File: src/rtl/instr_receiver_pkg.sv
// Package shared by the instruction receiver slice.
// Holds the default instruction width and buffer depth, the FSM state
// encoding, and a helper that derives a buffer address width from a depth
// (minimum 1 bit, so that a single-entry buffer still has an address).
package instr_receiver_pkg;

  localparam int IWIDTH_DEF = 32;
  localparam int DEPTH_DEF  = 8;

  typedef enum logic [2:0] {
    ST_IDLE = 3'd0,
    ST_REQ  = 3'd1,
    ST_RECV = 3'd2,
    ST_DONE = 3'd3,
    ST_ERR  = 3'd4
  } state_e;

  function automatic int addr_width(input int depth);
    return (depth > 1) ? $clog2(depth) : 1;
  endfunction

endpackage

File: src/rtl/instr_receiver_if.sv
// Bundles the transmitter handshake, the fetch-side read port and the status
// flags of instr_receiver.
//   slave  : the receiver (drives r_o_*; samples r_i_*)
//   master : the environment (transmitter + fetch + control)
// Signals:
//   r_i_start          load request pulse
//   r_o_syn            words wanted from the transmitter
//   r_i_instr/ack/last instruction word, its valid strobe, final-word marker
//   r_i_raddr/r_o_rdata fetch read address and registered read data
//   r_o_count          number of words stored
//   r_o_busy/done/err  state flags
interface instr_receiver_if
  import instr_receiver_pkg::*;
#(
  parameter int IWIDTH = IWIDTH_DEF,
  parameter int AWIDTH = addr_width(DEPTH_DEF)
);

  logic              r_i_start;
  logic              r_o_syn;
  logic [IWIDTH-1:0] r_i_instr;
  logic              r_i_ack;
  logic              r_i_last;
  logic [AWIDTH-1:0] r_i_raddr;
  logic [IWIDTH-1:0] r_o_rdata;
  logic [AWIDTH:0]   r_o_count;
  logic              r_o_busy;
  logic              r_o_done;
  logic              r_o_err;

  modport slave (
    input  r_i_start, r_i_instr, r_i_ack, r_i_last, r_i_raddr,
    output r_o_syn, r_o_rdata, r_o_count, r_o_busy, r_o_done, r_o_err
  );

  modport master (
    output r_i_start, r_i_instr, r_i_ack, r_i_last, r_i_raddr,
    input  r_o_syn, r_o_rdata, r_o_count, r_o_busy, r_o_done, r_o_err
  );

endinterface

File: src/rtl/instr_buffer.sv
// Instruction storage: one synchronous write port and one registered read
// port. The array itself has no reset; the caller supplies rd_valid so that
// entries not written since the last load read back as zero.
// Ports:
//   t_clk, t_rst     clock, asynchronous active-low reset (read register only)
//   we/waddr/wdata   write port
//   raddr, rd_valid  read address and validity of that entry
//   rdata            registered read data (0 when the entry is not valid)
module instr_buffer #(
  parameter int IWIDTH = 32,
  parameter int DEPTH  = 8,
  parameter int AWIDTH = 3
) (
  input  logic              t_clk,
  input  logic              t_rst,
  input  logic              we,
  input  logic [AWIDTH-1:0] waddr,
  input  logic [IWIDTH-1:0] wdata,
  input  logic [AWIDTH-1:0] raddr,
  input  logic              rd_valid,
  output logic [IWIDTH-1:0] rdata
);

  logic [IWIDTH-1:0] mem [DEPTH];

  always_ff @(posedge t_clk) begin
    if (we) mem[waddr] <= wdata;
  end

  // Non-blocking write above means a same-address read sees the old word.
  always_ff @(posedge t_clk or negedge t_rst) begin
    if (!t_rst) rdata <= '0;
    else        rdata <= rd_valid ? mem[raddr] : '0;
  end

endmodule

File: src/rtl/instr_receiver.sv
// Instruction receiver: requests a program from a transmitter, stores the
// acked words into instr_buffer, and exposes them to a fetch-side read port.
// A load ends in DONE on a word flagged last, or in ERR on a first-ack
// timeout or on buffer overflow.
// Ports:
//   t_clk, t_rst  clock, asynchronous active-low reset
//   bus           instr_receiver_if slave modport (handshake, read, flags)
//
// state   | meaning
// --------+--------------------------------------------------------------
// IDLE    | nothing loaded since reset; waiting for start
// REQ     | syn high, waiting for an ack; timeout down-counter running
// RECV    | previous cycle accepted a word; expecting the next ack
// DONE    | load finished on a last word; further acks ignored
// ERR     | timeout or overflow; further acks ignored until next start
module instr_receiver
  import instr_receiver_pkg::*;
#(
  parameter int IWIDTH  = IWIDTH_DEF,
  parameter int DEPTH   = DEPTH_DEF,
  parameter int AWIDTH  = addr_width(DEPTH),
  parameter int TIMEOUT = 16
) (
  input  logic t_clk,
  input  logic t_rst,
  instr_receiver_if.slave bus
);

  localparam int TWIDTH = $clog2(TIMEOUT + 1);
  localparam logic [TWIDTH-1:0] TMR_LOAD = TWIDTH'(TIMEOUT);
  localparam logic [TWIDTH-1:0] TMR_TC   = TWIDTH'(1);
  localparam logic [AWIDTH:0]   CNT_LAST = (AWIDTH + 1)'(DEPTH - 1);

  state_e            state_q, state_d;
  logic [AWIDTH:0]   cnt_q, cnt_d;
  logic [DEPTH-1:0]  valid_q, valid_d;
  logic [TWIDTH-1:0] tmr_q, tmr_d;
  logic              syn_q, busy_q, done_q, err_q;
  logic              we;
  logic              accept;
  logic              rd_valid;

  always_ff @(posedge t_clk or negedge t_rst) begin
    if (!t_rst) begin
      state_q <= ST_IDLE;
      cnt_q   <= '0;
      valid_q <= '0;
      tmr_q   <= '0;
      syn_q   <= 1'b0;
      busy_q  <= 1'b0;
      done_q  <= 1'b0;
      err_q   <= 1'b0;
    end else begin
      state_q <= state_d;
      cnt_q   <= cnt_d;
      valid_q <= valid_d;
      tmr_q   <= tmr_d;
      // Flags are registered from the next state so they line up with it.
      syn_q   <= (state_d == ST_REQ) || (state_d == ST_RECV);
      busy_q  <= (state_d == ST_REQ) || (state_d == ST_RECV);
      done_q  <= (state_d == ST_DONE);
      err_q   <= (state_d == ST_ERR);
    end
  end

  always_comb begin
    state_d = state_q;
    cnt_d   = cnt_q;
    valid_d = valid_q;
    tmr_d   = tmr_q;
    we      = 1'b0;
    accept  = 1'b0;

    case (state_q)
      ST_IDLE, ST_DONE, ST_ERR: begin
        if (bus.r_i_start) begin
          state_d = ST_REQ;
          cnt_d   = '0;
          valid_d = '0;
          tmr_d   = TMR_LOAD;
        end
      end
      ST_REQ: begin
        if (bus.r_i_ack) begin
          accept = 1'b1;
        end else if (tmr_q == TMR_TC) begin
          state_d = ST_ERR;
          tmr_d   = '0;
        end else begin
          tmr_d = tmr_q - TMR_TC;
        end
      end
      ST_RECV: begin
        if (bus.r_i_ack) begin
          accept = 1'b1;
        end else begin
          state_d = ST_REQ;
          tmr_d   = TMR_LOAD;
        end
      end
      default: state_d = ST_IDLE;
    endcase

    if (accept) begin
      we = 1'b1;
      valid_d[cnt_q[AWIDTH-1:0]] = 1'b1;
      cnt_d = cnt_q + 1'b1;
      tmr_d = '0;
      if (bus.r_i_last)           state_d = ST_DONE;
      else if (cnt_q == CNT_LAST) state_d = ST_ERR;
      else                        state_d = ST_RECV;
    end
  end

  // Addresses beyond DEPTH exist only when DEPTH is not a power of two.
  if (DEPTH == (1 << AWIDTH)) begin : g_rd_full
    assign rd_valid = valid_q[bus.r_i_raddr];
  end else begin : g_rd_part
    assign rd_valid = ({1'b0, bus.r_i_raddr} < (AWIDTH + 1)'(DEPTH)) ?
                      valid_q[bus.r_i_raddr] : 1'b0;
  end

  instr_buffer #(
    .IWIDTH (IWIDTH),
    .DEPTH  (DEPTH),
    .AWIDTH (AWIDTH)
  ) u_buf (
    .t_clk    (t_clk),
    .t_rst    (t_rst),
    .we       (we),
    .waddr    (cnt_q[AWIDTH-1:0]),
    .wdata    (bus.r_i_instr),
    .raddr    (bus.r_i_raddr),
    .rd_valid (rd_valid),
    .rdata    (bus.r_o_rdata)
  );

  assign bus.r_o_syn   = syn_q;
  assign bus.r_o_count = cnt_q;
  assign bus.r_o_busy  = busy_q;
  assign bus.r_o_done  = done_q;
  assign bus.r_o_err   = err_q;

endmodule

File: src/flat_wrapper.sv
// flat-port wrapper written by rule: the top's interface ports become plain ports
module instr_receiver_flat import instr_receiver_pkg::*;
#(
  parameter int IWIDTH  = IWIDTH_DEF,
  parameter int DEPTH   = DEPTH_DEF,
  parameter int AWIDTH  = addr_width(DEPTH),
  parameter int TIMEOUT = 16
)
  (t_clk, t_rst, bus_r_i_start, bus_r_i_instr, bus_r_i_ack, bus_r_i_last, bus_r_i_raddr, bus_r_o_syn, bus_r_o_rdata, bus_r_o_count, bus_r_o_busy, bus_r_o_done, bus_r_o_err);
  instr_receiver_if #(.IWIDTH(IWIDTH), .AWIDTH(AWIDTH)) bus_i ();
  input  logic t_clk;
  input  logic t_rst;
  input wire logic [$bits(bus_i.r_i_start)-1:0] bus_r_i_start;
  input wire logic [$bits(bus_i.r_i_instr)-1:0] bus_r_i_instr;
  input wire logic [$bits(bus_i.r_i_ack)-1:0] bus_r_i_ack;
  input wire logic [$bits(bus_i.r_i_last)-1:0] bus_r_i_last;
  input wire logic [$bits(bus_i.r_i_raddr)-1:0] bus_r_i_raddr;
  output wire logic [$bits(bus_i.r_o_syn)-1:0] bus_r_o_syn;
  output wire logic [$bits(bus_i.r_o_rdata)-1:0] bus_r_o_rdata;
  output wire logic [$bits(bus_i.r_o_count)-1:0] bus_r_o_count;
  output wire logic [$bits(bus_i.r_o_busy)-1:0] bus_r_o_busy;
  output wire logic [$bits(bus_i.r_o_done)-1:0] bus_r_o_done;
  output wire logic [$bits(bus_i.r_o_err)-1:0] bus_r_o_err;
  assign bus_i.r_i_start = bus_r_i_start;
  assign bus_i.r_i_instr = bus_r_i_instr;
  assign bus_i.r_i_ack = bus_r_i_ack;
  assign bus_i.r_i_last = bus_r_i_last;
  assign bus_i.r_i_raddr = bus_r_i_raddr;
  assign bus_r_o_syn = bus_i.r_o_syn;
  assign bus_r_o_rdata = bus_i.r_o_rdata;
  assign bus_r_o_count = bus_i.r_o_count;
  assign bus_r_o_busy = bus_i.r_o_busy;
  assign bus_r_o_done = bus_i.r_o_done;
  assign bus_r_o_err = bus_i.r_o_err;
  instr_receiver #(.IWIDTH(IWIDTH), .DEPTH(DEPTH), .AWIDTH(AWIDTH), .TIMEOUT(TIMEOUT)) u_core (.t_clk(t_clk), .t_rst(t_rst), .bus(bus_i));
endmodule
File: config.mk
export PLATFORM = asap7
export DESIGN_NAME = instr_receiver_flat
export DESIGN_NICKNAME = d
export VERILOG_FILES = /design/src/rtl/instr_receiver_pkg.sv /design/src/rtl/instr_receiver_if.sv /design/src/rtl/instr_buffer.sv /design/src/rtl/instr_receiver.sv /design/src/flat_wrapper.sv
export SDC_FILE = /design/constraint.sdc
export NUM_CORES = 1
export LEC_CHECK = 0
export BUFFER_PORTS_ARGS = -buffer_cell BUFx2_ASAP7_75t_R
export CORE_ASPECT_RATIO = 1.1
export CORE_MARGIN = 2
export CORE_UTILIZATION = 55
export CORNER = BC
export CTS_BUF_LIST = BUFx8_ASAP7_75t_R
export DETAILED_ROUTE_END_ITERATION = 8
export PLACE_DENSITY = 0.81
export RECOVER_POWER = 100
export SYNTH_ARGS = -nofsm -noshare
export SYNTH_HDL_FRONTEND = slang
export SYNTH_SLANG_ARGS = --single-unit
File: constraint.sdc
# times in ps, capacitances in fF
create_clock -name t_clk -period 275 [get_ports t_clk]
set_input_delay 27.5 -clock t_clk [delete_from_list [all_inputs] [get_ports t_clk]]
set_output_delay 27.5 -clock t_clk [all_outputs]
set_load 2 [all_outputs]
File: asap7_excerpts/config.mk
# Excerpt of asap7/config.mk
# A value set with ?= is a default, which the design's own settings replace.
export DONT_USE_CELLS          = *x1p*_ASAP7* *xp*_ASAP7*
export DONT_USE_CELLS          += SDF* ICG*
export PLACE_DENSITY ?= 0.60
export MIN_ROUTING_LAYER       ?= M2
export MIN_CLK_ROUTING_LAYER   ?= M4
export MAX_ROUTING_LAYER       ?= M7
File: asap7_excerpts/tech.lef
# Excerpt of asap7/lef/asap7_tech_1x_201209.lef
LAYER M1
  TYPE ROUTING ;
  DIRECTION VERTICAL ;
  PITCH 0.036 ;
  WIDTH 0.018 ;
END M1
LAYER M2
  TYPE ROUTING ;
  DIRECTION HORIZONTAL ;
  WIDTH 0.018 ;
  PITCH 0.045 0.036 ;
END M2
LAYER M3
  TYPE ROUTING ;
  DIRECTION VERTICAL ;
  PITCH 0.036 ;
  WIDTH 0.018 ;
END M3
LAYER M4
  TYPE ROUTING ;
  DIRECTION HORIZONTAL ;
  PITCH 0.048 ;
  WIDTH 0.024 ;
END M4
LAYER M5
  TYPE ROUTING ;
  DIRECTION VERTICAL ;
  PITCH 0.048 ;
  WIDTH 0.024 ;
END M5
LAYER M6
  TYPE ROUTING ;
  DIRECTION HORIZONTAL ;
  PITCH 0.064 ;
  WIDTH 0.032 ;
END M6
LAYER M7
  TYPE ROUTING ;
  DIRECTION VERTICAL ;
  PITCH 0.064 ;
  WIDTH 0.032 ;
  TYPE ROUTING ;
  DIRECTION VERTICAL ;
END M7
# Excerpt of asap7/lef/asap7sc7p5t_28_R_1x_220121a.lef
SITE asap7sc7p5t
  CLASS CORE ;
  SIZE 0.054 BY 0.270 ;
END asap7sc7p5t
File: asap7_excerpts/setRC.tcl
# Excerpt of asap7/setRC.tcl
# Resistance in kohm and capacitance in fF, per um of wire. Final timing uses extracted values instead.
set_layer_rc -layer M2 -resistance 4.62311E-02 -capacitance 1.84542E-01
set_layer_rc -layer M3 -resistance 3.63251E-02 -capacitance 1.53955E-01
set_layer_rc -layer M4 -resistance 2.03083E-02 -capacitance 1.89434E-01
set_layer_rc -layer M5 -resistance 1.93005E-02 -capacitance 1.71593E-01
set_layer_rc -layer M6 -resistance 1.18619E-02 -capacitance 1.76146E-01
set_layer_rc -layer M7 -resistance 1.25311E-02 -capacitance 1.47030E-01
set_wire_rc -signal -resistance 3.23151E-02 -capacitance 1.73323E-01
set_wire_rc -clock -resistance 5.13971E-02 -capacitance 1.44549E-01
File: asap7_excerpts/cells.lib
/* Excerpt of the cell library that the flow read, with its values unchanged. Cells: for some kinds
   of gate, the type with the most total area after synthesis (run 1). It also covers part of the
   worst setup path after layout (run 1). Some of that path's arcs have their delay table, with only
   the index points near the path's slews and loads. Where several tables fit an arc's edges, the
   slowest sets its delay; tables that set no delay on this path are left out. Further tables are
   examples, with their first few index points only. All files have the units and conditions of the
   first. Other cells, attributes and tables are omitted. */
/* asap7/lib/NLDM/asap7sc7p5t_AO_RVT_FF_nldm_211120.lib.gz */
library (asap7sc7p5t_AO_RVT_FF_nldm_211120) {
  delay_model : table_lookup;
  capacitive_load_unit (1,ff);
  leakage_power_unit : "1pW";
  time_unit : "1ps";
  voltage_unit : "1V";
  nom_temperature : 0;
  nom_voltage : 0.77;
  operating_conditions (PVT_0P77V_0C) {
    process : 1;
    temperature : 0;
    voltage : 0.77;
  }
  lu_table_template (delay_template_7x7_x1) {
    variable_1 : input_net_transition;
    variable_2 : total_output_net_capacitance;
  }
  power_lut_template (power_template_7x7_x1) {
    variable_1 : input_transition_time;
    variable_2 : total_output_net_capacitance;
  }
  cell (AO21x1_ASAP7_75t_R) {
    area : 0.08748;
    leakage_power () {
      value : 82.0151;
    }
    pin (Y) {
      direction : output;
      function : "(A1 * A2) + (B)";
      internal_power () {
        related_pin : "B";
        when : "(!A1 * !A2)";
        rise_power (power_template_7x7_x1) {
          index_1 ("5, 10, 20");
          index_2 ("0.72, 1.44, 2.88");
          values ( \
            "0.124563, 0.130423, 0.135505", \
            "0.118582, 0.123404, 0.128664", \
            "0.11508, 0.119451, 0.125006" \
          );
        }
      }
    }
    pin (A1) {
      direction : input;
      capacitance : 0.620008;
      rise_capacitance : 0.620008;
      fall_capacitance : 0.611597;
    }
    pin (A2) {
      direction : input;
      capacitance : 0.634173;
      rise_capacitance : 0.634173;
      fall_capacitance : 0.634001;
    }
    pin (B) {
      direction : input;
      capacitance : 0.634463;
      rise_capacitance : 0.626818;
      fall_capacitance : 0.634463;
    }
  }
  cell (AO21x2_ASAP7_75t_R) {
    area : 0.10206;
    pin (Y) {
      direction : output;
      function : "(A1 * A2) + (B)";
      timing () {
        related_pin : "B";
        timing_sense : positive_unate;
        timing_type : combinational;
        when : "(!A1 * A2)";
        cell_fall (delay_template_7x7_x1) {
          index_1 ("5, 10, 20");
          index_2 ("1.44, 2.88, 5.76");
          values ( \
            "18.1785, 20.662, 24.7912", \
            "19.3055, 21.7976, 25.9234", \
            "21.5549, 24.0298, 28.1465" \
          );
        }
      }
    }
    pin (A1) {
      direction : input;
      capacitance : 0.619635;
      rise_capacitance : 0.619635;
      fall_capacitance : 0.612907;
    }
    pin (A2) {
      direction : input;
      capacitance : 0.635558;
      rise_capacitance : 0.635482;
      fall_capacitance : 0.635558;
    }
    pin (B) {
      direction : input;
      capacitance : 0.635811;
      rise_capacitance : 0.628616;
      fall_capacitance : 0.635811;
    }
  }
}
/* asap7/lib/NLDM/asap7sc7p5t_INVBUF_RVT_FF_nldm_220122.lib.gz */
library (asap7sc7p5t_INVBUF_RVT_FF_nldm_211120) {
  lu_table_template (delay_template_7x7_x1) {
    variable_1 : input_net_transition;
    variable_2 : total_output_net_capacitance;
  }
  cell (BUFx2_ASAP7_75t_R) {
    area : 0.0729;
    pin (Y) {
      direction : output;
      function : "A";
      timing () {
        related_pin : "A";
        timing_sense : positive_unate;
        timing_type : combinational;
        cell_rise (delay_template_7x7_x1) {
          index_1 ("20, 40, 80, 160");
          index_2 ("5.76, 11.52, 23.04");
          values ( \
            "23.4934, 31.2509, 46.5124", \
            "27.2907, 35.1222, 50.3904", \
            "32.3042, 40.0777, 55.4388", \
            "38.8072, 46.5747, 61.8341" \
          );
        }
      }
    }
    pin (A) {
      direction : input;
      capacitance : 0.577042;
      rise_capacitance : 0.577042;
      fall_capacitance : 0.576706;
    }
  }
}
/* asap7/lib/NLDM/asap7sc7p5t_OA_RVT_FF_nldm_211120.lib.gz */
library (asap7sc7p5t_OA_RVT_FF_nldm_211120) {
  cell (OA211x2_ASAP7_75t_R) {
    area : 0.11664;
    leakage_power () {
      value : 109.87;
    }
    pin (Y) {
      direction : output;
      function : "(A1 * B * C) + (A2 * B * C)";
    }
    pin (A1) {
      direction : input;
      capacitance : 0.541166;
      rise_capacitance : 0.536639;
      fall_capacitance : 0.541166;
    }
    pin (A2) {
      direction : input;
      capacitance : 0.570419;
      rise_capacitance : 0.570067;
      fall_capacitance : 0.570419;
    }
    pin (B) {
      direction : input;
      capacitance : 0.437017;
      rise_capacitance : 0.437017;
      fall_capacitance : 0.430291;
    }
    pin (C) {
      direction : input;
      capacitance : 0.447261;
      rise_capacitance : 0.447261;
      fall_capacitance : 0.439142;
    }
  }
}
/* asap7/lib/NLDM/asap7sc7p5t_SIMPLE_RVT_FF_nldm_211120.lib.gz */
library (asap7sc7p5t_SIMPLE_RVT_FF_nldm_250407) {
  lu_table_template (delay_template_7x7) {
    variable_1 : input_net_transition;
    variable_2 : total_output_net_capacitance;
  }
  cell (AND3x2_ASAP7_75t_R) {
    area : 0.10206;
    pin (Y) {
      direction : output;
      function : "(A * B * C)";
      timing () {
        related_pin : "C";
        timing_sense : positive_unate;
        timing_type : combinational;
        cell_rise (delay_template_7x7) {
          index_1 ("20, 40, 80");
          index_2 ("5.76, 11.52, 23.04");
          values ( \
            "30.6164, 39.0352, 54.6688", \
            "32.7705, 41.267, 56.9442", \
            "36.036, 44.6269, 60.4475" \
          );
        }
      }
    }
    pin (A) {
      direction : input;
      capacitance : 0.654126;
      rise_capacitance : 0.653265;
      fall_capacitance : 0.654126;
    }
    pin (B) {
      direction : input;
      capacitance : 0.612335;
      rise_capacitance : 0.612335;
      fall_capacitance : 0.60135;
    }
    pin (C) {
      direction : input;
      capacitance : 0.645518;
      rise_capacitance : 0.645518;
      fall_capacitance : 0.633676;
    }
  }
  cell (NOR2x1_ASAP7_75t_R) {
    area : 0.08748;
    cell_leakage_power : 45.8729;
    leakage_power () {
      value : 45.8729;
    }
    pin (Y) {
      direction : output;
      function : "(!A * !B)";
      timing () {
        related_pin : "B";
        timing_sense : negative_unate;
        timing_type : combinational;
        cell_fall (delay_template_7x7) {
          index_1 ("40, 80");
          index_2 ("0.72, 1.44, 2.88");
          values ( \
            "11.1162, 14.5169, 20.0074", \
            "14.1667, 18.6409, 25.8586" \
          );
        }
      }
    }
    pin (A) {
      direction : input;
      capacitance : 1.08944;
      rise_capacitance : 1.05275;
      fall_capacitance : 1.08944;
    }
    pin (B) {
      direction : input;
      capacitance : 1.10419;
      rise_capacitance : 1.10419;
      fall_capacitance : 1.10223;
    }
  }
  cell (XOR2x1_ASAP7_75t_R) {
    area : 0.17496;
    pin (Y) {
      direction : output;
      function : "(A * !B) + (!A * B)";
      timing () {
        related_pin : "A";
        timing_sense : positive_unate;
        timing_type : combinational;
        when : "!B";
        cell_rise (delay_template_7x7) {
          index_1 ("10, 20, 40");
          index_2 ("2.88, 5.76");
          values ( \
            "20.2987, 27.8126", \
            "22.7048, 30.224", \
            "25.8974, 33.4119" \
          );
        }
      }
    }
    pin (A) {
      direction : input;
      capacitance : 1.70045;
      rise_capacitance : 1.70045;
      fall_capacitance : 1.6877;
    }
    pin (B) {
      direction : input;
      capacitance : 1.69692;
      rise_capacitance : 1.69692;
      fall_capacitance : 1.63552;
    }
  }
}
/* asap7/lib/NLDM/asap7sc7p5t_SEQ_RVT_FF_nldm_220123.lib */
library (asap7sc7p5t_SEQ_RVT_FF_nldm_220123) {
  lu_table_template (delay_template_7x7) {
    variable_1 : input_net_transition;
    variable_2 : total_output_net_capacitance;
  }
  power_lut_template (passive_power_template_7x1) {
    variable_1 : input_transition_time;
  }
  cell (DFFASRHQNx1_ASAP7_75t_R) {
    area : 0.37908;
    pin (QN) {
      direction : output;
      function : "IQN";
      timing () {
        related_pin : "CLK";
        timing_sense : non_unate;
        timing_type : rising_edge;
        cell_rise (delay_template_7x7) {
          index_1 ("5, 10, 20, 40");
          index_2 ("2.88, 5.76");
          values ( \
            "46.3054, 55.9834", \
            "47.8334, 57.5094", \
            "50.5411, 60.2201", \
            "54.4694, 64.1477" \
          );
        }
      }
    }
    pin (CLK) {
      direction : input;
      capacitance : 0.503152;
      rise_capacitance : 0.503152;
      fall_capacitance : 0.502958;
    }
    pin (D) {
      direction : input;
      capacitance : 0.623429;
      rise_capacitance : 0.623429;
      fall_capacitance : 0.620511;
    }
    pin (RESETN) {
      direction : input;
      capacitance : 0.802909;
      rise_capacitance : 0.802909;
      fall_capacitance : 0.800303;
    }
    pin (SETN) {
      direction : input;
      capacitance : 1.16446;
      rise_capacitance : 1.16211;
      fall_capacitance : 1.16446;
    }
    ff (IQN,IQNN) {
      clear : "!SETN";
      clocked_on : "CLK";
      next_state : "!D";
      preset : "!RESETN";
    }
  }
  cell (DFFHQNx1_ASAP7_75t_R) {
    area : 0.2916;
    leakage_power () {
      value : 150.698;
    }
    pin (QN) {
      direction : output;
      function : "IQN";
    }
    pin (CLK) {
      direction : input;
      capacitance : 0.52201;
      rise_capacitance : 0.517449;
      fall_capacitance : 0.52201;
      internal_power () {
        when : "(!D * !QN)";
        fall_power (passive_power_template_7x1) {
          index_1 ("5, 10, 20");
          values ( \
            "0.729938, 0.724046, 0.718802" \
          );
        }
      }
    }
    pin (D) {
      direction : input;
      capacitance : 0.62135;
      rise_capacitance : 0.62135;
      fall_capacitance : 0.619256;
    }
    ff (IQN,IQNN) {
      clocked_on : "CLK";
      next_state : "!D";
    }
  }
}
After elaboration in Yosys (flattened, before gate mapping)
Memories as Yosys holds them, arrays and structs flattened.
Cells that the tools add are included.
- register bits: 55
- bits in latches: 0
- RAM bits: 256
- memory bits (read-only): 0
- input port bits: 40
- output and inout port bits: 40
- logic and storage cells: 68
- memories kept: 1
- memory list (memory ; depth ; width ; rd ports ; clocked after Yosys merged registers in ; wr ports ; RTL line ; source):
    u_core.u_buf.mem ; 8 ; 32 ; 1 ; 0 ; 1 ; instr_buffer.sv:24 ; logic [IWIDTH-1:0] mem [DEPTH];
- $add $sub $neg: 2
- multiply operators: 0
- div/mod/pow operators: 0
- magnitude comparators: 3
- eq/ne operators: 13
- shift-type cells: 0
- multiplexer cells: 30
- bitwise logic cells: 1
- reductions and logical operators: 10
- operators with widths (operator ; count):
    32-bit 2-to-1 mux ; 1
    5-bit 2-to-1 mux ; 5
    8-bit 2-to-1 mux ; 3
    3-bit 2-to-1 mux ; 7
    5-bit one-hot mux with 3 select lines ; 1
    3-bit by 2-bit == test with 1-bit output (second input constant) ; 4
    4-bit 2-to-1 mux ; 3
    3-bit by 2-bit inequality test with 1-bit output (second input constant) ; 3
    3-bit one-hot mux with 3 select lines ; 1
    3-bit by 4-bit < comparator with 1-bit output (second input constant) ; 2
    8-bit OR ; 1
    1-bit 2-to-1 mux ; 7
    3-bit by 1-bit == test with 1-bit output (second input constant) ; 2
    3-bit == test (second input constant) ; 2
    5-bit by 1-bit == test with 1-bit output (second input constant) ; 1
    5-bit by 1-bit subtractor with 5-bit output (second input constant) ; 1
    4-bit by 1-bit adder with 4-bit output (second input constant) ; 1
    4-bit by 3-bit == test with 1-bit output (second input constant) ; 1
    4-bit AND reduction ; 1
    2-bit nonzero test ; 2
    4-bit nonzero test ; 1
    1-bit binary-select mux with 3-bit select ; 1
    1-bit demux with 3-bit select ; 1
    3-bit by 1-bit greater-or-equal comparator with 1-bit output (second input constant) ; 1
    other kinds (6) ; 6

Logic depth before layout (Yosys ltp)
Gate-level depths: netlist (run 1).
- depth in word-level cells: 7
- gate-level depth with buffers: 8
- gate-level depth less buffers: 6

Modules after synthesis
From an unflattened synthesis (run 1), not the netlist that was laid out.
- cells, all modules: 1532
- area, all modules: 204.207 µm²
- modules (own cells, without submodules) (module ; times used ; cells an instance ; area each (µm²) ; seq. area each (µm²)):
    instr_buffer ; 1 ; 1401 ; 186.172 ; 86.780
    instr_receiver ; 1 ; 131 ; 18.035 ; 8.340

Worst setup path before layout (run 1)
No wires, ideal clock.
- path type: flip-flop to flip-flop
- start point: reg u_core.state_q[1]
- end point: mem u_core.u_buf.mem[0][0]
- setup time: 15.1 ps
- arrival time: 197.5 ps
- data required time: 259.9 ps
- path slack: 62.4 ps
- cell stages (with the launch flop): 8
- buffers on the path: 2
- clock period less this slack: 212.6 ps
- path through: DFFASRHQNx1 XOR2x1 AND3x2 BUFx6f AND4x2 BUFx6f AND2x2 AO21x2
- cells in the longest elaborated chain, start to end: 6
- elaborated cells on any way between the ends: 7
- those cells by class: eq/ne: 2; mux: 4; reduce/logical: 1
- RTL lines (element ; RTL line ; source):
    start, declared ; instr_receiver.sv:34 ; state_e state_q, state_d;
    start signal, assigned ; instr_receiver.sv:54 ; state_q <= state_d;
    3-bit by 1-bit == test with 1-bit output or 3-bit by 2-bit == test with 1-bit output (tied branches) ; instr_receiver.sv:74 ; case (state_q)
    2-bit OR reduction (no line) * ; - ;
    1-bit 2-to-1 mux * ; - ;
    1-bit 2-to-1 mux * ; instr_receiver.sv:104 ; if (accept) begin
    1-bit 2-to-1 mux * ; instr_buffer.sv:27 ; if (we) mem[waddr] <= wdata;
    1-bit 2-to-1 mux (implied by the code) * ; instr_buffer.sv:27 ;
    end, declared ; instr_buffer.sv:24 ;
Every way passes the cells marked *; elsewhere a longest branch is shown, timed or not.

Worst setup path in the final report (run 1)
- start point: reg u_core.state_q[1]
- end point: mem u_core.u_buf.mem[5][27]
Same word-level chain as after synthesis.

The excerpt's cells in the synthesized netlist (run 1)
- cells by type (library cell ; count ; area (µm²)):
    DFFHQNx1 ; 256 ; 74.650
    AO21x1 ; 265 ; 23.182
    DFFASRHQNx1 ; 54 ; 20.470
    OA211x2 ; 131 ; 15.280
    NOR2x1 ; 163 ; 14.259
    BUFx2 ; 91 ; 6.634
    AO21x2 ; 57 ; 5.817
    XOR2x1 ; 1 ; 0.175
    AND3x2 ; 1 ; 0.102
    other types (30) ; 538 ; 40.911
    all cells ; 1557 ; 201.481

Cell delays on the worst setup path of the routed design (run 1)
Extracted parasitics: loads include the wires, and delays are computed at the effective capacitance, not at the whole load.
- path type: flip-flop to flip-flop
- launch clock arrival: 60.6 ps
- arc by arc (library cell ; arc ; edge in and out ; input wire delay (ps) ; input transition (ps) ; fanout ; output load (fF) ; arc delay (ps)):
    DFFASRHQNx1 ; CLK to QN ; rise to rise ; 0.0 ; 12.2 ; 5 ; 4.69 ; 54.3
    XOR2x1 ; A to Y ; rise to rise ; 0.4 ; 39.4 ; 3 ; 2.91 ; 25.8
    AND3x2 ; C to Y ; rise to rise ; 0.2 ; 27.0 ; 14 ; 12.84 ; 40.4
    AND3x2 ; B to Y ; rise to rise ; 1.6 ; 46.5 ; 16 ; 18.96 ; 51.5
    BUFx2 ; A to Y ; rise to rise ; 3.6 ; 68.0 ; 12 ; 12.30 ; 37.8
    NOR2x1 ; B to Y ; rise to fall ; 3.9 ; 44.8 ; 1 ; 1.03 ; 12.9
    AO21x2 ; B to Y ; fall to fall ; 0.1 ; 14.9 ; 1 ; 0.68 ; 19.1
- arrival time: 312.4 ps
- data required time: 331.4 ps
- path slack: 19.0 ps

==> impl_metrics.csv, run 1 <==
group,metric,value,unit
floorplan,die_area,536,um2
drt,wl,4100,um
global_route,overflow,0,
status,status,"complete, no violations",
yosys,synth_seq_cells,310,
cells_and_area,diodes,0,
placement,place_congestion,0.600,
power,p_sw_share,29.8,%
cells_and_area,nets,1776,
floorplan,start_util,56.3,%
sta,relSlewSlack,64.7,%
yosys,syn_avg_cell_area,0.129,um2
yosys,synthFlopType,"DFFHQNx1",
power,seq_power_share,48.1,%
critical_path,worstSetupPathType,"reg -> reg",
power,pwr-share-clk,18.4,%
yosys,syn_inst,1557,
sta,finalClockSkew,3.59,ps
sta,finalHoldViolCount,0,
power,power_density,31300,mW/mm2
sta,tns,0,ps
job,drv_cap,0,
global_route,grt_usage,8.97,%
clock_tree,tritoncts.num_buffers,36,
sta,worst_slack,19.0,ps
power,p_comb_share,33.5,%
drt,ant_nets,0,
global_route,grt_pass1_wl,6410,um
sta,finalCriticalPeriod,256,ps
sta,rsz0062_at_grt,"false",
critical_path,worst-path-max-fanout,16,
clock_tree,cts_tree,"done",
placement,dpl-instance-area,209,um2
floorplan,io_pins,80,
sta,fmax,3910,MHz
clock_tree,cts_buffer_depth,3,
power,internal-power,0.00490,W
sta,whs,2.47,ps
floorplan,rows,73,
power,cellLeakagePower,133,nW
yosys,yosysTopAreaCell,"DFFHQNx1",
min_path,hp-class,"in -> reg",
yosys,yosys_warnings,1,
critical_path,worstPathArrival,312,ps
floorplan,core,358,um2
yosys,netlist_top_cells_area,"DFFHQNx1 37%, AO21x1 12%, DFFASRHQNx1 10%",
sta,slew_viol_final,0,
yosys,ys_types,39,
critical_path,crit_required,331,ps
placement,io_buffers,79,
yosys,syn_area,201,um2
yosys,yosysMostFrequentCell,"AO21x1",
power,switchingPower,0.00208,W
yosys,synth_common_cells,"265 x AO21x1, 256 x DFFHQNx1, 189 x INVx1",
drt,vias,14000,
drt,vias_per_cell,7.32,
cells_and_area,drive_gt1_share,33.1,%
clock_tree,cts_setup_buffers,0,
critical_path,cp-end-kind,"register",
critical_path,startpoint_type,"register",
placement,dpl.hpwl,2560,um
cells_and_area,finish.instance_area,223,um2
drt,first_pass_iters,4,
sta,min_period_over_period,93.1,%
placement,dp_slack,33.6,ps
drt,drt_iter0_drc,324,
clock_tree,path_clk_slew,12,ps
clock_tree,cts_resized,0,
clock_tree,root_buffer,"BUFx8",
yosys,yosysSeqAreaShare,47.2,%
sta,setup_viol,0,
cells_and_area,fillCellCount,1817,
global_route,grt_max_degree,61,
clock_tree,hold_buffers,80,
drt,avgRoutedWirePerCell,2.15,um
global_route,first_global_vias,12600,
yosys,synth_top_area_share,37.1,%
clock_tree,cts_num_sinks,310,
cells_and_area,syn_to_final_growth,10.5,%
floorplan,die_h,24.1,um
power,peakVddDrop,7.78,mV
floorplan,die_x,22.2,um
yosys,async_reset_ff_share,17.4,%
sta,worst_slew_pin_slew,113,ps
drt,route.detailed.drc,0,
clock_tree,clock_latency,61,ps
clock_tree,cts_max_level,2,
==> per-stage QoR <==
step	total power [W]	util [%]	instances
2_1_floorplan	0.00544	-	1610
3_3_place_gp	0.00568	58.5	1764
3_5_place_dp	0.00572	58.5	1764
4_1_cts	0.00700	62.5	1909
5_1_grt	0.00719	62.3	1909
6_report	0.00698	62.3	1909
==> metal layers <==
metal / vias to the layer above / routed length [um] / track usage (%)
M2: 7601 / 1470 / 20.8
M3: 897 / 2040 / 18.8
M1: 5390 / - / -
M7: - / 0 / 0
M6: 0 / 0 / 0
M5: 0 / 106 / 1.81
M4: 94 / 480 / 1.91
==> flip-flops by register name, summed over array words and instances, names as in the netlist <==
name and cells:
u_core.u_buf.mem 256, u_core.u_buf.rdata 32, u_core.valid_q 8, u_core.tmr_q 5, u_core.bus.r_o_count 4, u_core.state_q 2, u_core.bus.r_o_done 1, u_core.bus.r_o_err 1
u_core.bus.r_o_syn 1
==> kinds of logic after synthesis <==
group           synth area share, %
simple gates                   20.1
compound gates                 23.8
buf+inv                        8.68
xor+xnor                      0.166
other cells                  0.0217
flops                          47.2
==> path summary, 6_finish.rpt <==
| check | endpoint | slack (ps) | depth (start not counted) | start |
|---|---|---|---|---|
| max | u_core.u_buf.mem[5][27] | 19 | 6 | u_core.state_q[1] |
| min | u_core.u_buf.mem[3][17] | 2 | 3 | bus_r_i_instr[17] |
| max reg2reg | u_core.u_buf.mem[5][27] | 19 | 6 | u_core.state_q[1] |
| min reg2reg | u_core.valid_q[0] | 39 | 1 | u_core.valid_q[0] |
| max in group asynchronous | u_core.bus.r_o_done | 218 | 5 | t_rst |
| min in group asynchronous | u_core.tmr_q[3] | 15 | 5 | t_rst |
==> worst max-delay path, cell delays in order (launching register included) <==
cell	delay, ps
DFFASRHQNx1	54
XOR2x1	26
AND3x2	40
AND3x2	52
BUFx2	38
NOR2x1	13
AO21x2	19
==> cell type report <==
type / count / area [um2] / area share, %
clock inverters: 25 / 1.24 / 0.556
repair buffers: 200 / 15.6 / 7.02
multi-input cells: 944 / 88.8 / 39.9
flip-flops and latches: 310 / 95.1 / 42.7
inverters: 190 / 8.33 / 3.74
clock buffers: 40 / 7.00 / 3.14
well taps: 146 / 4.26 / 1.91
tie cells: 54 / 2.36 / 1.06
==> power by group through the flow <==
stage	combinational, W	clock, W	sequential [W]
3_5_place_dp	0.00231	0	0.00341
5_1_grt	0.00245	0.00134	0.00339
6_report	0.00234	0.00129	0.00336
4_1_cts	0.00235	0.00129	0.00336
2_1_floorplan	0.00208	0	0.00336
3_3_place_gp	0.00227	0	0.00341
==> layout by cell type (no fill, tap or decap), types with 40 or more instances in the layout <==
cell type,netlist,final
OA211x2,131,131
TIEHIx1,1,54
BUFx8,0,40
NOR2x1,163,163
DFFHQNx1,256,256
AO21x1,265,265
INVx1,189,211
DFFASRHQNx1,54,54
AO21x2,57,57
AND2x2,129,129
NAND2x1,106,106
BUFx2,91,177
Note: power is estimated with default switching activity, not from simulation.
==> run 2, diff against run 1 <==
--- a/config.mk
+++ b/config.mk
@@ -7,13 +7,11 @@
 export LEC_CHECK = 0
 export BUFFER_PORTS_ARGS = -buffer_cell BUFx2_ASAP7_75t_R
 export CORE_ASPECT_RATIO = 1.1
-export CORE_MARGIN = 2
 export CORE_UTILIZATION = 55
 export CORNER = BC
 export CTS_BUF_LIST = BUFx8_ASAP7_75t_R
 export DETAILED_ROUTE_END_ITERATION = 8
-export PLACE_DENSITY = 0.81
-export RECOVER_POWER = 100
+export PLACE_DENSITY = 0.84
 export SYNTH_ARGS = -nofsm -noshare
 export SYNTH_HDL_FRONTEND = slang
 export SYNTH_SLANG_ARGS = --single-unit
==> constraint.sdc (replaced) <==
# times in ps, capacitances in fF
create_clock -name t_clk -period 220 [get_ports t_clk]
set_input_delay 22 -clock t_clk [delete_from_list [all_inputs] [get_ports t_clk]]
set_output_delay 22 -clock t_clk [all_outputs]
set_load 2 [all_outputs]
==> run 2 against run 1 <==
  * Maximum frequency rose by 19%
  * Non-clock buffer count grew 14
  * Flip-flop and latch count did not move
  * Final area grew 1.4%
  * Worst setup slack lost 15 ps
  * First-iteration DRC count rose by 16%
  * Clock-buffer cell count is 3 higher
  * Sequential power increased by 24%
  * Wire length is 2.3% lower
  * Hold slack improved by 0.66 ps
  * Die area fell by 17%
  * Critical endpoint is now u_core.u_buf.mem[2][15]
  * Largest power group unchanged
==> impl_metrics.csv, run 2 (synthesis gave the netlist of run 1 again) <==
group,metric,value,unit
drt,drt_iter0_drc,377,
critical_path,worstSetupPathType,"reg -> reg",
cells_and_area,syn_to_final_growth,12.1,%
clock_tree,clock_latency,62,ps
sta,relSlewSlack,71.4,%
min_path,hp-class,"in -> reg",
sta,tns,0,ps
power,p_total,0.00887,W
floorplan,die_h,22.1,um
status,status,"complete, no violations",
cells_and_area,largest_reg_flops,256,
cells_and_area,final_common_cell,"AO21x1",
critical_path,startpoint_type,"register",
clock_tree,path_clk_slew,12,ps
placement,io_buffers,79,
drt,route.detailed.drc,0,
floorplan,rows,74,
global_route,grt_pass1_wl,6310,um
cells_and_area,regMostFlops,"u_core.u_buf.mem",
global_route,grt_usage,10.8,%
sta,worst_slew_pin_slew,91.6,ps
drt,avgRoutedWirePerCell,2.08,um
drt,wl,4000,um
sta,min_period_over_period,98.0,%
cells_and_area,nets,1790,
power,peakVddDrop,10.4,mV
clock_tree,cts_buffer_depth,3,
floorplan,die_x,20.2,um
clock_tree,root_buffer,"BUFx8",
global_route,overflow,0,
cells_and_area,diodes,0,
cells_and_area,top_regs,"u_core.u_buf.mem: 256 flops, u_core.u_buf.rdata: 32 flops, u_core.valid_q: 8 flops",
global_route,m3_usage,23.2,%
global_route,grt_use_m4,2.54,%
global_route,grt_max_degree,61,
drt,vias,13800,
placement,dpl.hpwl,2490,um
critical_path,worst-path-max-fanout,30,
sta,finalClockSkew,4.07,ps
global_route,busiest_layer,"M2",
sta,rsz0062_at_grt,"false",
critical_path,worstPathArrival,273,ps
cells_and_area,drive_gt1_share,34.0,%
critical_path,crit_required,277,ps
clock_tree,cts_resized,0,
critical_path,worst_r2r_path_depth,6,
sta,finalCriticalPeriod,216,ps
min_path,holdPathStages,5,
sta,slew_viol_final,0,
clock_tree,tritoncts.num_buffers,36,
sta,finalHoldViolCount,0,
power,cellLeakagePower,137,nW
clock_tree,cts_num_sinks,310,
critical_path,cp-end-kind,"register",
drt,ant_nets,0,
sta,fmax,4640,MHz
global_route,grt.m2_usage,24.6,%
drt,vias_per_cell,7.18,
clock_tree,cts_tree,"done",
clock_tree,cts_max_level,2,
cells_and_area,final_cell_mix,"265 x AO21x1, 256 x DFFHQNx1, 202 x INVx1, 163 x NOR2x1, 156 x BUFx2",
placement,place_congestion,0.552,
power,power_density,39300,mW/mm2
floorplan,start_util,55.4,%
global_route,first_global_vias,12800,
floorplan,io_pins,80,
floorplan,core,364,um2
floorplan,die_area,447,um2
job,drv_cap,0,
drt,first_pass_iters,4,
sta,setup_viol,0,
==> run 2: cell count changes in the layout (fill, tap and decap cells not counted), moves of 3 or more <==
cell    previous run  this run
BUFx3             15        34
INVx2              1         4
BUFx8             40        43
INVx1            211       202
BUFx6f             6        22
BUFx2            177       156
==> run 2: worst paths after layout <==
path | endpoint | slack, ps | start
setup / recovery | u_core.u_buf.mem[2][15] | 4 | u_core.state_q[0]
hold / removal | u_core.bus.r_o_err | 3 | bus_r_i_last
setup reg to reg | u_core.u_buf.mem[2][15] | 4 | u_core.state_q[0]
hold reg to reg | u_core.valid_q[6] | 38 | u_core.valid_q[6]
max in group asynchronous | u_core.bus.r_o_syn | 182 | t_rst
min in group asynchronous | u_core.u_buf.rdata[15] | 5 | t_rst
==> run 2: power by group <==
part / switching [W] / total [W] / internal (W)
registers: 0.000532 / 0.00418 / 0.00365
logic: 0.00133 / 0.00302 / 0.00169
clock network: 0.000759 / 0.00166 / 0.000906
==> run 2: layout make-up <==
type	instances	area, um2
Sequential cell	310	95.1
Tap cell	148	4.32
Fill cell	1789	138
Inverter	190	8.33
Clock inverter	19	1.22
Multi-Input combinational cell	944	88.9
Clock buffer	43	7.52
Tie cell	54	2.36
Timing Repair Buffer	214	18.1
==> run 2: per-stage QoR <==
step           std cells  util, %  hold slack [ps]  instance area [um2]  setup WS [ps]
3_3_place_gp        1782     58.1             27.2                  211           12.3
6_report            1922     62.1             3.13                  226           4.31
5_1_grt             1922     62.1             1.11                  226           3.33
3_5_place_dp        1782     58.1             27.3                  211           9.80
4_1_cts             1921     62.1            0.138                  226           11.6
2_1_floorplan       1610        -             5.10                  204           7.44
==> run 2: repair_timing <==
action | in CTS | in global routing
hold endpoints to repair | 288 | 2
hold buffers | 77 | 1
setup buffers | 0 | 0
==> run 2: metal layers <==
metal / vias up / share of wire (%) / routed length, um
M1: 5415 / - / -
M2: 7427 / 35 / 1380
M3: 869 / 51 / 2030
M4: 98 / 12 / 489
M5: 0 / 2.4 / 96
M6: 0 / 0 / 0
M7: - / 0 / 0
==> run 2: worst max-delay path: stages, from the launching register on <==
cell and delay [ps]:
DFFASRHQNx1 47, XOR2x1 23, AND3x2 35, AND4x2 35, BUFx6f 22, NOR2x1 13, AO21x1 17
==> run 3, diff against run 2 <==
--- a/config.mk
+++ b/config.mk
@@ -14,4 +14,6 @@
 export PLACE_DENSITY = 0.84
 export SYNTH_ARGS = -nofsm -noshare
 export SYNTH_HDL_FRONTEND = slang
+export SYNTH_HIERARCHICAL = 1
+export SYNTH_MINIMUM_KEEP_SIZE = 0
 export SYNTH_SLANG_ARGS = --single-unit
==> run 3 against run 2 <==
  * Flip-flop and latch count unchanged
  * Clock skew fell by 0.36 ps
  * Non-clock buffer count decreased by 11
  * Via count fell by 2.7%
  * Area after synthesis increased by 1.4%
  * Synthesized cell count fell by 1.6%
  * Maximum frequency is essentially flat
  * Core utilization down 0.61 points
  * Sequential share of layout area up 0.17 points
  * Critical path depth increased by 2
  * Clock-buffer cell count down 1
  * Highest routed layer unchanged
==> impl_metrics.csv, run 3 <==
group,metric,value,unit
power,peakVddDrop,10.9,mV
status,status,"complete, no violations",
floorplan,start_util,55.8,%
yosys,synth_common_cells,"267 x AO21x1, 256 x DFFHQNx1, 233 x NAND2x1",
drt,wl_m4,384,um
critical_path,rr_endpoint,"u_core/u_buf/mem[0][17]",
power,seq_power_share,48.0,%
placement,io_buffers,79,
global_route,first_global_vias,12400,
power,switchingPower,0.00274,W
drt,drt_iter0_drc,236,
cells_and_area,drive_gt1_share,27.3,%
floorplan,io_pins,80,
drt,vias_per_cell,7.10,
clock_tree,tritoncts.num_buffers,36,
drt,dr.max_layer_used,"M5",
floorplan,die_x,20.4,um
drt,routedLengthm2,1420,um
drt,avgRoutedWirePerCell,2.00,um
global_route,grt_usage,10.2,%
power,power_density,40400,mW/mm2
clock_tree,cts_tree,"done",
power,pwr-share-clk,18.0,%
sta,finalCriticalPeriod,216,ps
sta,finalClockSkew,3.71,ps
sta,setup_viol,0,
critical_path,cp-end-kind,"register",
critical_path,startpoint_type,"register",
clock_tree,root_buffer,"BUFx8",
drt,route.m3.wl,1900,um
yosys,yosysSeqAreaShare,46.6,%
clock_tree,cts_num_sinks,310,
critical_path,critPathLaunch,"u_core/state_q[1]",
sta,relSlewSlack,46.9,%
floorplan,die_area,452,um2
placement,dpl.hpwl,2410,um
cells_and_area,largest_reg_flops,256,
yosys,ys_types,36,
cells_and_area,post-route-util,61.5,%
sta,rsz0062_at_grt,"false",
cells_and_area,final_cell_mix,"267 x AO21x1, 256 x DFFHQNx1, 233 x NAND2x1, 193 x NOR2x1, 151 x BUFx2",
min_path,hp-class,"in -> reg",
critical_path,r2r_setup_slack,4,ps
power,cellLeakagePower,136,nW
sta,worst_slew_pin_slew,170,ps
cells_and_area,final_common_cell,"AO21x1",
sta,tns,0,ps
yosys,synth_seq_cells,310,
sta,fmax,4640,MHz
power,p_comb_share,34.0,%
yosys,netlist_top_cells_area,"DFFHQNx1 37%, AO21x1 11%, DFFASRHQNx1 10%",
yosys,syn_avg_cell_area,0.133,um2
sta,slew_viol_final,0,
critical_path,setup.worst_path.end,"u_core/u_buf/mem[0][17]",
floorplan,die_h,22.2,um
cells_and_area,diodes,0,
drt,vias,13400,
global_route,overflow,0,
critical_path,worst_r2r_path_depth,8,
cells_and_area,syn_to_final_growth,10.2,%
yosys,synthFlopType,"DFFHQNx1",
power,p_sw_share,30.2,%
sta,min_period_over_period,98.0,%
global_route,grt_pass1_wl,6050,um
sta,finalHoldViolCount,0,
critical_path,worst-path-max-fanout,38,
critical_path,worstSetupPathType,"reg -> reg",
clock_tree,cts_max_level,2,
drt,ant_nets,0,
yosys,async_reset_ff_share,17.4,%
yosys,yosys_warnings,34,
yosys,syn_inst,1532,
power,internal-power,0.00634,W
global_route,grt_max_degree,63,
drt,wl,3790,um
yosys,synth_top_area_share,36.6,%
critical_path,crit_required,273,ps
yosys,yosysMostFrequentCell,"AO21x1",
cells_and_area,top_regs,"u_core/u_buf/mem: 256 flops, u_core/u_buf/rdata: 32 flops, u_core/valid_q: 8 flops",
clock_tree,path_clk_slew,12,ps
critical_path,r2r-start,"u_core/state_q[1]",
cells_and_area,nets,1758,
clock_tree,clock_latency,61,ps
critical_path,worstPathArrival,268,ps
yosys,yosysTopAreaCell,"DFFHQNx1",
drt,first_pass_iters,4,
clock_tree,cts_buffer_depth,3,
yosys,syn_area,204,um2
floorplan,rows,74,
job,drv_cap,0,
floorplan,core,366,um2
cells_and_area,regMostFlops,"u_core/u_buf/mem",
drt,route.detailed.drc,0,
placement,place_congestion,0.549,
run 3: worst min-delay path by stage:
stage                       from                      end  depth (start not counted)
2_1_floorplan              t_rst      u_core/bus.r_o_busy                          0
3_3_place_gp        bus_r_i_last        u_core/state_q[0]                          3
3_5_place_dp        bus_r_i_last        u_core/state_q[0]                          3
4_1_cts              bus_r_i_ack          u_core/tmr_q[3]                          5
5_1_grt        bus_r_i_instr[12]  u_core/u_buf/mem[3][12]                          4
6_report             bus_r_i_ack          u_core/tmr_q[3]                          5
run 3: worst max-delay path, stage by stage, from the launching register on:
cell and delay, ps:
DFFASRHQNx1 47, XOR2x1 23, NAND3x2 13, INVx6 10, INVx2 7, OR4x2 39
BUFx12f 22, NAND2x1 15, OA21x2 17
run 3: cell families after synthesis:
logic type | synth area share, %
compound gates | 19.5
xor+xnor | 0.171
buf+inv | 8.79
flops | 46.6
other cells | 0.0428
simple gates | 24.9
run 3: power groups by stage:
stage / registers, W / clock network, W / logic, W
floorplan: 0.00437 / 0 / 0.00275
global placement: 0.00441 / 0 / 0.00298
detailed placement: 0.00442 / 0 / 0.00302
CTS: 0.00436 / 0.00165 / 0.00307
global route: 0.00441 / 0.00172 / 0.00323
finish: 0.00436 / 0.00164 / 0.00308
run 3: layer usage:
layer,global-route usage [%],vias to the layer above
M6,0,0
M3,21.4,715
M4,2.51,95
M2,23.5,7291
M1,-,5338
M7,0,-
M5,2.11,0
run 3: timing repair:
item                       4_1_cts  5_1_grt
setup buffers                    0        1
resized for setup                0        2
setup endpoints to repair        0       12
hold buffers                    73        0
hold endpoints to repair       294        0
run 3: area by class of cell:
type	instances	area (um2)
repair buffers	203	17.5
clock inverters	24	1.15
multi-input cells	980	91.2
flip-flops and latches	310	95.1
well taps	148	4.32
inverters	133	5.99
clock buffers	42	7.35
fillers	1847	141
tie cells	54	2.36
run 3: per-stage QoR:
step / setup WS [ps] / cell area [um2] / hold slack, ps / std cells / total power (W)
finish: 4.35 / 225 / 6.08 / 1894 / 0.00908
global route: 0.0684 / 225 / 3.70 / 1894 / 0.00935
CTS: 5.61 / 225 / 3.38 / 1893 / 0.00908
detailed placement: 2.84 / 211 / 43.9 / 1754 / 0.00744
global placement: 4.86 / 211 / 43.3 / 1754 / 0.00739
floorplan: 3.78 / 206 / 5.10 / 1584 / 0.00712
